**src/rtl/video_pkg.sv**
```systemverilog
// rtl/video_pkg.sv - shared pixel type, XGA timing defaults, FSM states and a window-decode helper
package video_pkg;

  typedef struct packed {
    logic [7:0] r;
    logic [7:0] g;
    logic [7:0] b;
  } pixel_t;

  typedef enum logic [1:0] {
    IDLE = 2'd0,
    WAIT = 2'd1,
    RUN  = 2'd2
  } vtg_state_t;

  localparam int XGA_H_ACTIVE = 1024;
  localparam int XGA_H_FP     = 24;
  localparam int XGA_H_SYNC   = 136;
  localparam int XGA_H_BP     = 160;
  localparam int XGA_V_ACTIVE = 768;
  localparam int XGA_V_FP     = 3;
  localparam int XGA_V_SYNC   = 6;
  localparam int XGA_V_BP     = 29;

  // Half-open interval test [lo, hi) used for active and sync windows
  function automatic logic in_window(input logic [31:0] val, input logic [31:0] lo,
                                     input logic [31:0] hi);
    return (val >= lo) && (val < hi);
  endfunction

endpackage

```
**src/rtl/video_fifo.sv**
```systemverilog
// rtl/video_fifo.sv - synchronous first-word-fall-through FIFO with registered full/empty and level
module video_fifo #(
  parameter int  WIDTH = 24,
  parameter int  DEPTH = 16,
  localparam int AW    = $clog2(DEPTH),
  localparam int LW    = AW + 1
) (
  input  logic             clk,
  input  logic             rst_n,
  input  logic             push,
  input  logic [WIDTH-1:0] wdata,
  input  logic             pop,
  output logic [WIDTH-1:0] head,
  output logic             full,
  output logic             empty,
  output logic [LW-1:0]    level
);

  logic [WIDTH-1:0] mem_q [DEPTH];
  logic [AW-1:0]    wr_ptr_q, wr_ptr_d;
  logic [AW-1:0]    rd_ptr_q, rd_ptr_d;
  logic [LW-1:0]    level_q, level_d;
  logic             full_q, full_d;
  logic             empty_q, empty_d;
  logic             do_push, do_pop;

  assign do_push = push && !full_q;
  assign do_pop  = pop && !empty_q;

  // Pointer and occupancy update; full/empty are decoded from the next level so they come out of flops
  always_comb begin
    wr_ptr_d = wr_ptr_q;
    rd_ptr_d = rd_ptr_q;
    level_d  = level_q;
    if (do_push) wr_ptr_d = wr_ptr_q + 1'b1;
    if (do_pop)  rd_ptr_d = rd_ptr_q + 1'b1;
    if (do_push && !do_pop)      level_d = level_q + 1'b1;
    else if (!do_push && do_pop) level_d = level_q - 1'b1;
    full_d  = (level_d == LW'(DEPTH));
    empty_d = (level_d == '0);
  end

  // Control state, cleared asynchronously
  always_ff @(posedge clk or negedge rst_n) begin
    if (!rst_n) begin
      wr_ptr_q <= '0;
      rd_ptr_q <= '0;
      level_q  <= '0;
      full_q   <= 1'b0;
      empty_q  <= 1'b1;
    end else begin
      wr_ptr_q <= wr_ptr_d;
      rd_ptr_q <= rd_ptr_d;
      level_q  <= level_d;
      full_q   <= full_d;
      empty_q  <= empty_d;
    end
  end

  // Storage array; contents are don't-care until written so it carries no reset
  always_ff @(posedge clk) begin
    if (do_push) mem_q[wr_ptr_q] <= wdata;
  end

  assign head  = mem_q[rd_ptr_q];
  assign full  = full_q;
  assign empty = empty_q;
  assign level = level_q;

endmodule

```
**src/rtl/video_timing_gen.sv**
```systemverilog
// rtl/video_timing_gen.sv - FIFO-buffered raster generator (DE/HSync/VSync/RGB); VTG_UNDERFLOW_CNT_EN adds UnderflowCount
module video_timing_gen
  import video_pkg::*;
#(
  parameter int   H_ACTIVE   = XGA_H_ACTIVE,
  parameter int   H_FP       = XGA_H_FP,
  parameter int   H_SYNC     = XGA_H_SYNC,
  parameter int   H_BP       = XGA_H_BP,
  parameter int   V_ACTIVE   = XGA_V_ACTIVE,
  parameter int   V_FP       = XGA_V_FP,
  parameter int   V_SYNC     = XGA_V_SYNC,
  parameter int   V_BP       = XGA_V_BP,
  parameter logic HS_POL     = 1'b0,
  parameter logic VS_POL     = 1'b0,
  parameter int   FIFO_DEPTH = 16,
  parameter int   FILL_LEVEL = 8
) (
  input  logic        Clock,
  input  logic        Reset,
  input  logic [23:0] Video,
  input  logic        VideoValid,
  output logic        VideoReady,
  output logic        DviDe,
  output logic        DviHSync,
  output logic        DviVSync,
  output logic [23:0] DviRgb,
`ifdef VTG_UNDERFLOW_CNT_EN
  output logic [15:0] UnderflowCount,
`endif
  output logic        Underflow
);

  localparam int H_TOTAL  = H_ACTIVE + H_FP + H_SYNC + H_BP;
  localparam int V_TOTAL  = V_ACTIVE + V_FP + V_SYNC + V_BP;
  localparam int HS_START = H_ACTIVE + H_FP;
  localparam int VS_START = V_ACTIVE + V_FP;
  localparam int HW       = $clog2(H_TOTAL + 1);
  localparam int VW       = $clog2(V_TOTAL + 1);
  localparam int LW       = $clog2(FIFO_DEPTH) + 1;
  localparam logic [HW-1:0] H_LAST = HW'(H_TOTAL - 1);
  localparam logic [VW-1:0] V_LAST = VW'(V_TOTAL - 1);
  localparam logic [LW-1:0] FILL_L = LW'(FILL_LEVEL);

  vtg_state_t    state_q, state_d;
  logic [HW-1:0] h_cnt_q, h_cnt_d;
  logic [VW-1:0] v_cnt_q, v_cnt_d;
  logic          de_q, de_d;
  logic          hs_q, hs_d;
  logic          vs_q, vs_d;
  logic          uf_q, uf_d;
  pixel_t        rgb_q, rgb_d;

  logic          fifo_push, fifo_pop, fifo_full, fifo_empty;
  logic [LW-1:0] fifo_level;
  pixel_t        fifo_head;
  logic          running, active, starved, hs_win, vs_win;

  // Ready depends only on flops (state and registered full), never on VideoValid
  assign VideoReady = (state_q != IDLE) && !fifo_full;
  assign fifo_push  = VideoValid && VideoReady;

  video_fifo #(
    .WIDTH ($bits(pixel_t)),
    .DEPTH (FIFO_DEPTH)
  ) u_fifo (
    .clk   (Clock),
    .rst_n (Reset),
    .push  (fifo_push),
    .wdata (Video),
    .pop   (fifo_pop),
    .head  (fifo_head),
    .full  (fifo_full),
    .empty (fifo_empty),
    .level (fifo_level)
  );

  assign running = (state_q == RUN);
  assign active  = running
                && in_window(32'(h_cnt_q), 32'(0), 32'(H_ACTIVE))
                && in_window(32'(v_cnt_q), 32'(0), 32'(V_ACTIVE));
  assign hs_win  = in_window(32'(h_cnt_q), 32'(HS_START), 32'(HS_START + H_SYNC));
  assign vs_win  = in_window(32'(v_cnt_q), 32'(VS_START), 32'(VS_START + V_SYNC));
  assign fifo_pop = active && !fifo_empty;
  assign starved  = active && fifo_empty;

  // Start-up sequencing: one idle cycle, then wait for the prefill, then run until reset
  always_comb begin
    state_d = state_q;
    unique case (state_q)
      IDLE:    state_d = WAIT;
      WAIT:    if (fifo_level >= FILL_L) state_d = RUN;
      RUN:     state_d = RUN;
      default: state_d = IDLE;
    endcase
  end

  // Raster counters advance only while running; otherwise pinned at pixel (0,0)
  always_comb begin
    h_cnt_d = '0;
    v_cnt_d = '0;
    if (running) begin
      h_cnt_d = h_cnt_q + 1'b1;
      v_cnt_d = v_cnt_q;
      if (h_cnt_q == H_LAST) begin
        h_cnt_d = '0;
        v_cnt_d = (v_cnt_q == V_LAST) ? '0 : v_cnt_q + 1'b1;
      end
    end
  end

  // Output decode from the current counter value and FIFO head; registered one cycle later
  always_comb begin
    de_d  = active;
    rgb_d = fifo_pop ? fifo_head : '0;
    hs_d  = (running && hs_win) ? HS_POL : ~HS_POL;
    vs_d  = (running && vs_win) ? VS_POL : ~VS_POL;
    uf_d  = uf_q | starved;
  end

  // State, counters and output registers, all cleared asynchronously
  always_ff @(posedge Clock or negedge Reset) begin
    if (!Reset) begin
      state_q <= IDLE;
      h_cnt_q <= '0;
      v_cnt_q <= '0;
      de_q    <= 1'b0;
      hs_q    <= ~HS_POL;
      vs_q    <= ~VS_POL;
      uf_q    <= 1'b0;
      rgb_q   <= '0;
    end else begin
      state_q <= state_d;
      h_cnt_q <= h_cnt_d;
      v_cnt_q <= v_cnt_d;
      de_q    <= de_d;
      hs_q    <= hs_d;
      vs_q    <= vs_d;
      uf_q    <= uf_d;
      rgb_q   <= rgb_d;
    end
  end

  assign DviDe     = de_q;
  assign DviHSync  = hs_q;
  assign DviVSync  = vs_q;
  assign DviRgb    = rgb_q;
  assign Underflow = uf_q;

`ifdef VTG_UNDERFLOW_CNT_EN
  logic [15:0] ucnt_q, ucnt_d;

  // Saturating count of active slots that found the FIFO empty
  always_comb begin
    ucnt_d = ucnt_q;
    if (starved && (ucnt_q != 16'hFFFF)) ucnt_d = ucnt_q + 16'd1;
  end

  // Underflow counter register
  always_ff @(posedge Clock or negedge Reset) begin
    if (!Reset) ucnt_q <= '0;
    else        ucnt_q <= ucnt_d;
  end

  assign UnderflowCount = ucnt_q;
`endif

endmodule
```
**config.mk**
```make
export PLATFORM = ihp-sg13g2
export DESIGN_NAME = video_timing_gen
export DESIGN_NICKNAME = d
export VERILOG_FILES = /design/src/rtl/video_pkg.sv /design/src/rtl/video_fifo.sv /design/src/rtl/video_timing_gen.sv
export SDC_FILE = /design/constraint.sdc
export NUM_CORES = 1
export LEC_CHECK = 0
export BUFFER_PORTS_ARGS = -buffer_cell sg13g2_buf_2
export CAP_MARGIN = 30
export CORE_ASPECT_RATIO = 0.7
export CORE_MARGIN = 22
export CORE_UTILIZATION = 50
export DETAILED_ROUTE_END_ITERATION = 8
export PLACE_DENSITY = 0.69
export SETUP_SLACK_MARGIN = 0.3
export SYNTH_ARGS = -nofsm -noshare
export SYNTH_HDL_FRONTEND = slang
export SYNTH_SLANG_ARGS = --single-unit
export TNS_END_PERCENT = 100
```
**constraint.sdc**
```tcl
create_clock -name Clock -period 1.5 [get_ports Clock]
set_input_delay 0.075 -clock Clock [delete_from_list [all_inputs] [get_ports Clock]]
set_output_delay 0.075 -clock Clock [all_outputs]
set_load 0.005 [all_outputs]
```
==> results by group, run 1 <==
Critical path
  – CP Cell Sequence: nor2b_2, nand3_1, or2_2, nor2_2, buf_8, buf_16, mux2_1
  – Reg2reg setup slack: 0.16 ns
  – CP max FO: 6
  – Worst Path Arrival: 1.54 ns
  – Worst EP required: 1.70 ns
  – Critical path class: flop to flop
  – Critical R2R Capture: u_fifo.mem_q[15][14]
  – Critical path endpoint category: flop
  – Reg2Reg Depth: 7
  – Slowest CP cell: or2_2
  – Slowest stage delay, CP: 0.23 ns
  – Worst r2r src: u_fifo.full
  – Setup crit start kind: flop

Drt
  – Final wirelength: 67760 um
  – Drt pass-1 iters: 4
  – Via-per-instance ratio: 5.931
  – Routed wl Metal4: 739 um
  – WL Metal3: 32030 um
  – DR iter-0 viols: 410
  – DRT Metal2 WL: 35000 um
  – Antenna Nets Post-Route: 0
  – Wire per inst: 33.92 um
  – Vias: 11850
  – DRC: 0

CTS
  – Clock Path Buffers: 3
  – Clk slew on worst S/H paths: 0.02 ns
  – Clock sinks: 450
  – H-tree depth: 4
  – Clock Latency Late Sink: 0.32 ns
  – Root Buffer: buf_16
  – CTS tree: done
  – Total CTS buffers: 74

Power
  – Leakage: 2.079 uW
  – Comb power frac: 26.7%
  – Switching Fraction: 20.15%
  – Pint: 39990 uW
  – Net load switching power: 10090 uW
  – Overall power: 50080 uW
  – P per Cell Area: 1027 nW/um2
  – Max VDD drop: 0.01060 V
  – Clock Power Share: 23.3%
  – Flop pwr share: 50.1%

Die
  – Starting Density: 50.70%
  – CORE AREA: 74350 um2
  – Die area: 101900 um2
  – Top Ports: 56
  – Row count: 60
  – Tapcells: 0
  – Die width: 372.2 um
  – Die Y: 273.7 um

STA
  – Max-fanout violation count: 1
  – Fmax: 0.7466 GHz
  – RSZ-0062 raised after global routing: yes
  – Period Utilization, post-route: 89.29%
  – Slew Limit Headroom: 87.20%
  – Final Hold Viols: 0
  – Setup-failing EPs final: 0
  – Worst Tran Pin Value: 0.3210 ns
  – Post-layout min period: 1.339 ns
  – Count of pins over their slew limit: 0
  – TNS Setup: 0 ns
  – Clk_skew: 0.01285 ns

Layout
  – Leading cell types in the layout, fill and taps excluded: 443 x dfrbpq_1, 385 x mux2_1, 384 x tiehi
  – Ant diodes: 0
  – Fill count: 3076
  – Area Overhead vs Synth: 29.31%
  – Fin nets: 2019
  – Most common cell after layout, fill and taps aside: dfrbpq_1
  – Register area: 22060 um2
  – Area occupied by multi-input gates: 13610 um2
  – Share of cells above drive strength 1: 17.32%

Run status
  – Failing checks: fanout limit
  – Status: finished, violations left

Global routing
  – Initial antenna violation count: 0
  – First-pass GRT wire length: 99940 um
  – Largest net degree at the start of global routing: 17
  – Vias in the first global route: 13270
  – Total GRT Usage: 8.438%
  – Overflow after GRT: 0

Yosys
  – Synth unique cells: 37
  – Synthesized area per cell: 28.32 um2
  – Flop and latch count out of synthesis: 450
  – Cells after Synth: 1331
  – Netlist Area Pre-Place: 37690 um2
  – YS warnings: 1
  – Sequential-to-total area share from yosys stat: 58.48%

Min path
  – WHS Path Cells: 3
  – Worst hold path class: input port to flop
  – Hold_sp: Video[12]
  – Worst Hold End: u_fifo.mem_q[3][12]

Job
  – Number of max-cap violations: 0

Place
  – PortBufs: 55
  – Gpl congestion: 0.4642
  – Post-DP HPWL: 47590 um
[power groups by stage]
stage | clock network (uW) | logic, uW | registers [uW]
2_1_floorplan | 0 | 9320 | 24300
3_3_place_gp | 0 | 11300 | 25000
3_5_place_dp | 0 | 11400 | 25200
4_1_cts | 11700 | 12400 | 25100
5_1_grt | 12100 | 14200 | 25500
6_report | 11600 | 13400 | 25100
[how the worst max path moves through the flow]
| stage | startpoint | to | slack (ns) | depth (start not counted) |
|---|---|---|---|---|
| final | u_fifo.full | u_fifo.mem_q[15][14] | 0.16 | 7 |
| after global routing | u_fifo.wr_ptr_q[2] | u_fifo.mem_q[7][22] | 0.10 | 6 |
| after CTS | u_fifo.full | u_fifo.mem_q[15][14] | 0.20 | 7 |
| after detailed placement | u_fifo.rd_ptr_q[1] | DviRgb[15] | 0.05 | 7 |
| after global placement | VideoValid | u_fifo.mem_q[8][9] | 0.11 | 7 |
| after floorplan | state_q[0] | u_fifo.mem_q[7][10] | 0.26 | 11 |
[routing by layer]
layer / global-route usage [%] / part of all wire [%] / vias to the layer above
Metal2: 18.97 / 52 / 5521
Metal4: 0 / 1.1 / 0
Metal1: - / - / 6232
Metal5: 0 / 0 / -
Metal3: 15.09 / 47 / 98
[final cells by class]
type	instances	area share [%]
tie cells	384	5.718
flip-flops and latches	450	45.25
inverters	14	0.1563
clock buffers	82	7.631
repair buffers	366	13.33
multi-input cells	702	27.91
[Yosys cell counts]
cell,n,area share (%)
a21o_1,2,0.067
a21oi_1,7,0.17
a221oi_1,1,0.039
a22oi_1,1,0.029
and2_1,30,0.72
and3_1,3,0.10
and4_1,5,0.19
buf_1,86,1.7
buf_16,4,0.48
buf_2,17,0.41
buf_4,30,1.2
buf_8,27,1.7
dfrbpq_1,450,58
inv_1,14,0.20
mux2_1,385,19
mux4_1,120,12
nand2_1,20,0.39
nand2_2,1,0.029
nand2b_1,4,0.096
nand2b_2,1,0.039
nand3_1,15,0.36
nand4_1,3,0.087
nor2_1,33,0.64
nor2_2,2,0.058
nor2b_1,5,0.12
nor2b_2,4,0.13
nor3_1,6,0.14
nor3_2,2,0.087
nor4_1,8,0.23
nor4_2,1,0.058
o21ai_1,12,0.29
or2_1,1,0.024
or2_2,1,0.029
or4_1,1,0.039
tiehi,1,0.019
xnor2_1,20,0.77
xor2_1,8,0.31
[worst max-delay path: cells and delay by family, from the launching register on]
kind | cells | cell delay (ns)
simple gates | 4 | 0.67
buf+inv | 2 | 0.22
flops | 1 | 0.18
mux | 1 | 0.15
[stage by stage]
step                utilization [%]  cells  cell area (um2)  hold slack, ns  setup slack [ns]
floorplan                         -   1714            40600          0.1720            0.2555
global placement              55.20   1806            41050          0.2753            0.1136
detailed placement            55.21   1807            41050          0.2820           0.05280
CTS                           63.31   1965            47070        0.008106            0.2047
global route                  65.55   1998            48740         0.07744            0.1003
finish                        65.55   1998            48740          0.1511            0.1606
[what timing repair did]
action	in CTS	in global routing
endpoints found under the setup margin	373	407
resized for setup	157	130
setup buffers	54	32
pin swaps	11	12
endpoints found under the hold margin	61	1
hold buffers	22	1
[state kept, by name, indices dropped and copies added (netlist names)]
signal	flops
u_fifo.mem_q	384
DviRgb	24
h_cnt_q	11
v_cnt_q	10
u_fifo.level	5
u_fifo.rd_ptr_q	4
u_fifo.wr_ptr_q	4
state_q	2
DviDe	1
DviHSync	1
DviVSync	1
Underflow	1
u_fifo.empty	1
u_fifo.full	1
[cell families (layout without fill, tap and decap cells)]
logic type | count (synthesis) | in the layout | share of synthesized area (%)
buf+inv | 178 | 462 | 5.593
flops | 450 | 450 | 58.48
other cells | 1 | 384 | 0.01925
simple gates | 146 | 146 | 3.572
compound gates | 23 | 23 | 0.5920
mux | 505 | 505 | 30.66
xor+xnor | 28 | 28 | 1.078
(Power assumes the default switching activity.)
==> run 2, diff against run 1 <==
Settings changed: SYNTH_HIERARCHICAL set to 1.
==> results by group, run 2 <==
Die
  – Row count: 61
  – Starting Density: 50.17%
  – Tapcells: 0
  – Top Ports: 56
  – Die width: 374.4 um
  – Die area: 103100 um2
  – Die Y: 275.3 um
  – CORE AREA: 76150 um2

STA
  – Slew Limit Headroom: 87.55%
  – Max-fanout violation count: 1
  – Final Hold Viols: 0
  – Period Utilization, post-route: 101.4%
  – Worst Tran Pin Value: 0.3121 ns
  – Final WS setup: -0.02034 ns
  – Count of pins over their slew limit: 0
  – Clk_skew: 0.008271 ns
  – RSZ-0062 raised after global routing: yes
  – Post-layout min period: 1.520 ns
  – Fmax: 0.6577 GHz
  – Setup-failing EPs final: 12

Critical path
  – Worst Path Arrival: 1.71 ns
  – Setup crit start kind: flop
  – Worst r2r src: state_q[0]
  – CP max FO: 7
  – Reg2reg setup slack: -0.02 ns
  – Worst EP required: 1.69 ns
  – Critical path endpoint category: flop
  – Critical path class: flop to flop
  – CP Launch Point: state_q[0]

Drt
  – DR iter-0 viols: 409
  – Drt pass-1 iters: 4
  – Vias: 13070
  – DRC: 0
  – Via-per-instance ratio: 5.872
  – Final wirelength: 72650 um
  – Antenna Nets Post-Route: 0
  – Wire per inst: 32.64 um

Yosys
  – Cells after Synth: 1497
  – Multiplexer share of the synthesized area: 26.04%
  – Post-synthesis compound-gate area fraction: 3.613%
  – Synth cell count leaders: 450 x dfrbpq_1, 395 x mux2_1, 84 x o21ai_1
  – Top FF cell, synth: dfrbpq_1
  – Xor and xnor area share after synthesis: 1.026%
  – Flop and latch count out of synthesis: 450
  – Largest family of logic cells by synthesized area: multiplexers
  – Synth unique cells: 38
  – Synthesized area per cell: 25.52 um2
  – YS warnings: 4
  – Synth area leaders: dfrbpq_1 58%, mux2_1 19%, mux4_1 7.3%
  – Simple-gate share of the synthesized area: 5.742%
  – Most frequent cell after synthesis: dfrbpq_1
  – Yosys top cell area share: 57.71%
  – Sequential-to-total area share from yosys stat: 57.71%
  – Yosys top cell by area: dfrbpq_1
  – Netlist Area Pre-Place: 38200 um2

CTS
  – Clock Path Buffers: 3
  – CTS tree: done
  – Clk slew on worst S/H paths: 0.02 ns
  – Clock sinks: 450
  – Total CTS buffers: 74
  – H-tree depth: 4
  – Clock Latency Late Sink: 0.32 ns
  – Root Buffer: buf_16

Power
  – Max VDD drop: 0.01405 V
  – Leakage: 2.151 uW
  – P per Cell Area: 1054 nW/um2

Layout
  – Fin nets: 2247
  – Final Instance Area: 49850 um2
  – Most common cell after layout, fill and taps aside: dfrbpq_1
  – Leading cell types in the layout, fill and taps excluded: 445 x dfrbpq_1, 394 x mux2_1, 384 x tiehi
  – Area Overhead vs Synth: 30.48%
  – Ant diodes: 0
  – Final std cells w/o fill: 2226
  – Most flop-heavy register: u_fifo/mem_q
  – Max reg flops: 384
  – Share of cells above drive strength 1: 17.65%

Global routing
  – Total GRT Usage: 8.855%
  – Largest net degree at the start of global routing: 17
  – Initial antenna violation count: 0
  – Vias in the first global route: 14170
  – First-pass GRT wire length: 105700 um
  – Overflow after GRT: 0

Min path
  – Worst hold path class: input port to async pin

Job
  – Number of max-cap violations: 0

Place
  – PortBufs: 55
  – Setup WS pre-CTS: -0.04549 ns
  – Post-DP HPWL: 51290 um
  – Dpl cells: 2014
  – Gpl congestion: 0.4641
  – DP Area: 42440 um2

Run status
  – Failing checks: fanout limit, setup timing
  – Status: finished, violations left
run 2: cell count changes after synthesis, moves of 10 or more:
| cell | delta |
|---|---|
| a221oi_1 | +15 |
| buf_8 | +15 |
| nand2_1 | +10 |
| a22oi_1 | +12 |
| a21oi_1 | +17 |
| o21ai_1 | +72 |
| buf_1 | -24 |
| mux4_1 | -47 |
| nand2b_1 | +63 |
| mux2_1 | +10 |
run 2: report_power, final:
| group | internal, uW | switching, uW |
|---|---|---|
| clock network | 7930 | 3780 |
| logic | 9400 | 5720 |
| registers | 23700 | 1970 |
| total | 41100 | 11500 |
run 2: cell type report:
class,count,area (um2)
Clock buffer,82,3720
Inverter,12,68.95
Sequential cell,450,22050
Tie cell,384,2787
Multi-Input combinational cell,879,14110
Timing Repair Buffer,419,7103
Fill cell,3205,26300
run 2: final timing paths:
check	endpoint	cells after the start
setup / recovery	u_fifo/mem_q[1][22]	10
hold / removal	DviRgb[13]	1
setup reg to reg	u_fifo/mem_q[1][22]	10
hold reg to reg	Underflow	1
max in group asynchronous	state_q[1]	3
min in group Clock	u_fifo/mem_q[8][6]	3
run 2: worst max-delay path, stage by stage (launching register included):
cell	delay, ns
dfrbpq_2	0.18
nor2_2	0.04
nor2_2	0.05
and2_1	0.10
nor2b_2	0.15
nand2_2	0.07
or2_2	0.19
nor3_2	0.19
buf_8	0.16
buf_16	0.09
mux2_1	0.16
run 2: timing repair:
item | in CTS | in global routing
gates resized for setup | 40 | 213
hold buffers | 20 | 0
pin swaps | 6 | 56
hold endpoints to repair | 61 | 0
setup buffers | 24 | 86
endpoints found under the setup margin | 423 | 428
cloned | 0 | 0
run 2: layer usage:
metal / vias to the layer above / wire length, um / track usage, %
Metal1: 6860 / - / -
Metal2: 6041 / 36590 / 19.16
Metal3: 167 / 35000 / 16.42
Metal4: 2 / 1031 / 0.02043
Metal5: - / 27 / 0
run 2: cell families after synthesis:
family	count (synthesis)
compound gates	139
xor+xnor	27
buf+inv	167
flops	450
mux	468
other cells	1
simple gates	245
run 2: per-stage QoR:
stage / TNS (ns) / util (%) / total power, uW / hold slack [ns]
after floorplan: 0 / - / 35010 / 0.1720
after global placement: -0.05261 / 55.74 / 38240 / 0.2710
after detailed placement: -0.8695 / 55.74 / 38580 / 0.2742
after CTS: 0 / 61.92 / 50590 / 0.09733
after global routing: -3.336 / 65.46 / 54440 / 0.1065
final: -0.07875 / 65.46 / 52540 / 0.09801
==> run 3, diff against run 2 <==
Settings changed: ABC_AREA set to 1, CORE_MARGIN 22 to unset, CTS_BUF_LIST set to sg13g2_buf_8 sg13g2_buf_16.
==> results by group, run 3 <==
Run status
  – Status: finished, violations left
  – Failing checks: fanout limit, setup timing

Yosys
  – Synth cell count leaders: 492 x nand2_1, 450 x dfrbpq_1, 402 x o21ai_1
  – Sequential-to-total area share from yosys stat: 58.20%
  – Yosys top cell area share: 58.20%
  – Synthesized area per cell: 16.58 um2
  – YS warnings: 4
  – Synth unique cells: 32
  – Flop and latch count out of synthesis: 450
  – Yosys top cell by area: dfrbpq_1
  – Cells after Synth: 2285
  – Synth area leaders: dfrbpq_1 58%, o21ai_1 9.6%, nand2_1 9.4%
  – Most frequent cell after synthesis: nand2_1
  – Netlist Area Pre-Place: 37880 um2
  – Top FF cell, synth: dfrbpq_1

CTS
  – Clock sinks: 450
  – H-tree depth: 4
  – Clk slew on worst S/H paths: 0.03 ns
  – CTS tree: done
  – Clock Path Buffers: 3
  – Clock Latency Late Sink: 0.33 ns
  – Root Buffer: buf_16
  – Total CTS buffers: 74

Power
  – P per Cell Area: 1014 nW/um2
  – Overall power: 56490 uW
  – Max VDD drop: 0.03301 V
  – Leakage: 1.793 uW

STA
  – Slew Limit Headroom: 86.74%
  – Final Hold Viols: 0
  – Setup-failing EPs final: 45
  – Fmax: 0.6324 GHz
  – Period Utilization, post-route: 105.4%
  – Post-layout min period: 1.581 ns
  – RSZ-0062 raised after global routing: yes
  – Count of pins over their slew limit: 0
  – Fin Hold WS: 0.05148 ns
  – Clk_skew: 0.01642 ns
  – Worst Tran Pin Value: 0.3325 ns
  – Max-fanout violation count: 1
  – Final WS setup: -0.08130 ns

Global routing
  – Overflow after GRT: 0
  – Initial antenna violation count: 0
  – Total GRT Usage: 11.86%
  – Largest net degree at the start of global routing: 17
  – First-pass GRT wire length: 134600 um
  – Vias in the first global route: 18540

Critical path
  – Critical Path Sink: u_fifo/empty
  – Setup crit start kind: flop
  – Reg2reg setup slack: -0.08 ns
  – Critical R2R Capture: u_fifo/empty
  – Critical path class: flop to flop
  – Worst EP required: 1.69 ns
  – Worst r2r src: state_q[1]
  – Worst Path Arrival: 1.78 ns
  – Critical path endpoint category: flop
  – CP max FO: 5
  – Reg2Reg Depth: 15
  – CP Launch Point: state_q[1]

Place
  – Post-DP HPWL: 60180 um
  – PortBufs: 55
  – Gpl congestion: 0.4730
  – Dpl cells: 2879

Layout
  – Area Overhead vs Synth: 47.10%
  – Ant diodes: 0
  – Final std cells w/o fill: 3129
  – Util after Layout: 74.83%
  – Most flop-heavy register: u_fifo/mem_q
  – Most common cell after layout, fill and taps aside: dfrbpq_1
  – Share of cells above drive strength 1: 23.68%
  – Fin nets: 3150
  – Leading cell types in the layout, fill and taps excluded: 446 x dfrbpq_1, 402 x o21ai_1, 384 x tiehi
  – Max reg flops: 384

Job
  – Number of max-cap violations: 0

Drt
  – WL Metal3: 42740 um
  – DR iter-0 viols: 1746
  – Vias: 20040
  – Wire per inst: 33.16 um
  – DRC: 0
  – Antenna Nets Post-Route: 0
  – Routed wl Metal4: 9326 um
  – Drt pass-1 iters: 5
  – Via-per-instance ratio: 6.405
  – Final wirelength: 103800 um
  – DRT Metal2 WL: 51590 um

Die
  – Starting Density: 50.87%
  – Die width: 364.0 um
  – Top Ports: 56
  – Row count: 60
  – Die area: 96570 um2
  – Die Y: 265.3 um
  – CORE AREA: 74460 um2
  – Tapcells: 0

Min path
  – Worst hold path class: input port to flop
[run 3: cell type report]
class                      instances  area (um2)
tie                              384        2787
timing repair buffer             566       12270
clock buffer                      82        3720
fill                            2725       18740
multi-input combinational       1571       14410
inverter                          76       480.8
sequential                       450       22050
[run 3: report_power, final]
group | internal (uW) | total (uW) | switching, uW
Sequential | 23200 | 25300 | 2150
Combinational | 9800 | 19300 | 9550
Clock | 7930 | 11800 | 3870
Total | 40900 | 56500 | 15600
[run 3: per-layer routing]
layer / GRT usage, % / vias up / share of wire (%)
Metal1: - / 9280 / -
Metal2: 28.80 / 9575 / 50
Metal3: 19.02 / 1166 / 41
Metal4: 0.6440 / 21 / 9.0
Metal5: 0 / - / 0.11
[run 3: through the flow]
stage          instance area (um2)   TNS, ns  setup slack (ns)
6_report                     55720   -0.8337          -0.08130
5_1_grt                      55720    -7.253           -0.1745
2_1_floorplan                40880         0            0.2275
4_1_cts                      51440         0            0.1299
3_3_place_gp                 42500  -0.01964          -0.01609
3_5_place_dp                 42510   -0.3603          -0.06818
[run 3: worst max-delay path, cell delays in order, from the launching register on]
cell and delay (ns):
dfrbpq_2 0.20, inv_4 0.03, buf_1 0.08, nor2_2 0.09, inv_4 0.04, nor3_2 0.11
inv_1 0.07, nor2_2 0.08, nand2_2 0.14, inv_4 0.06, nand3_1 0.15, nand2_2 0.08
xnor2_1 0.12, nand2_1 0.08, nor2_1 0.06, nand2_1 0.05
[run 3: kinds of logic (layout without fill, tap and decap cells)]
| family | Yosys count | count (layout) | share of synthesized area, % |
|---|---|---|---|
| and+or+nand+nor | 1012 | 1012 | 21.96 |
| xor gates and xnor gates | 12 | 12 | 0.4598 |
| AOI/OAI and AO/OA | 547 | 547 | 13.39 |
| DFF | 450 | 450 | 58.20 |
| buffers and inverters | 263 | 724 | 5.982 |
| other | 1 | 384 | 0.01916 |
[run 3: worst min-delay path by stage]
| stage | from | end | slack, ns | depth (start not counted) |
|---|---|---|---|---|
| 2_1_floorplan | Reset | DviDe | 0.17 | 0 |
| 3_3_place_gp | state_q[1] | state_q[0] | 0.26 | 1 |
| 3_5_place_dp | state_q[1] | state_q[0] | 0.27 | 1 |
| 4_1_cts | Video[11] | u_fifo/mem_q[8][11] | 0.004 | 3 |
| 5_1_grt | Video[11] | u_fifo/mem_q[8][11] | 0.004 | 3 |
| 6_report | Video[11] | u_fifo/mem_q[8][11] | 0.05 | 3 |
[run 3: what timing repair did]
item                                    in CTS  in global routing
gates cloned                                 0                  0
pin swaps                                   38                105
resized for setup                          476                439
hold buffers                                12                  0
endpoints found under the setup margin     417                434
setup buffers                               95                 61
endpoints found under the hold margin       21                  0
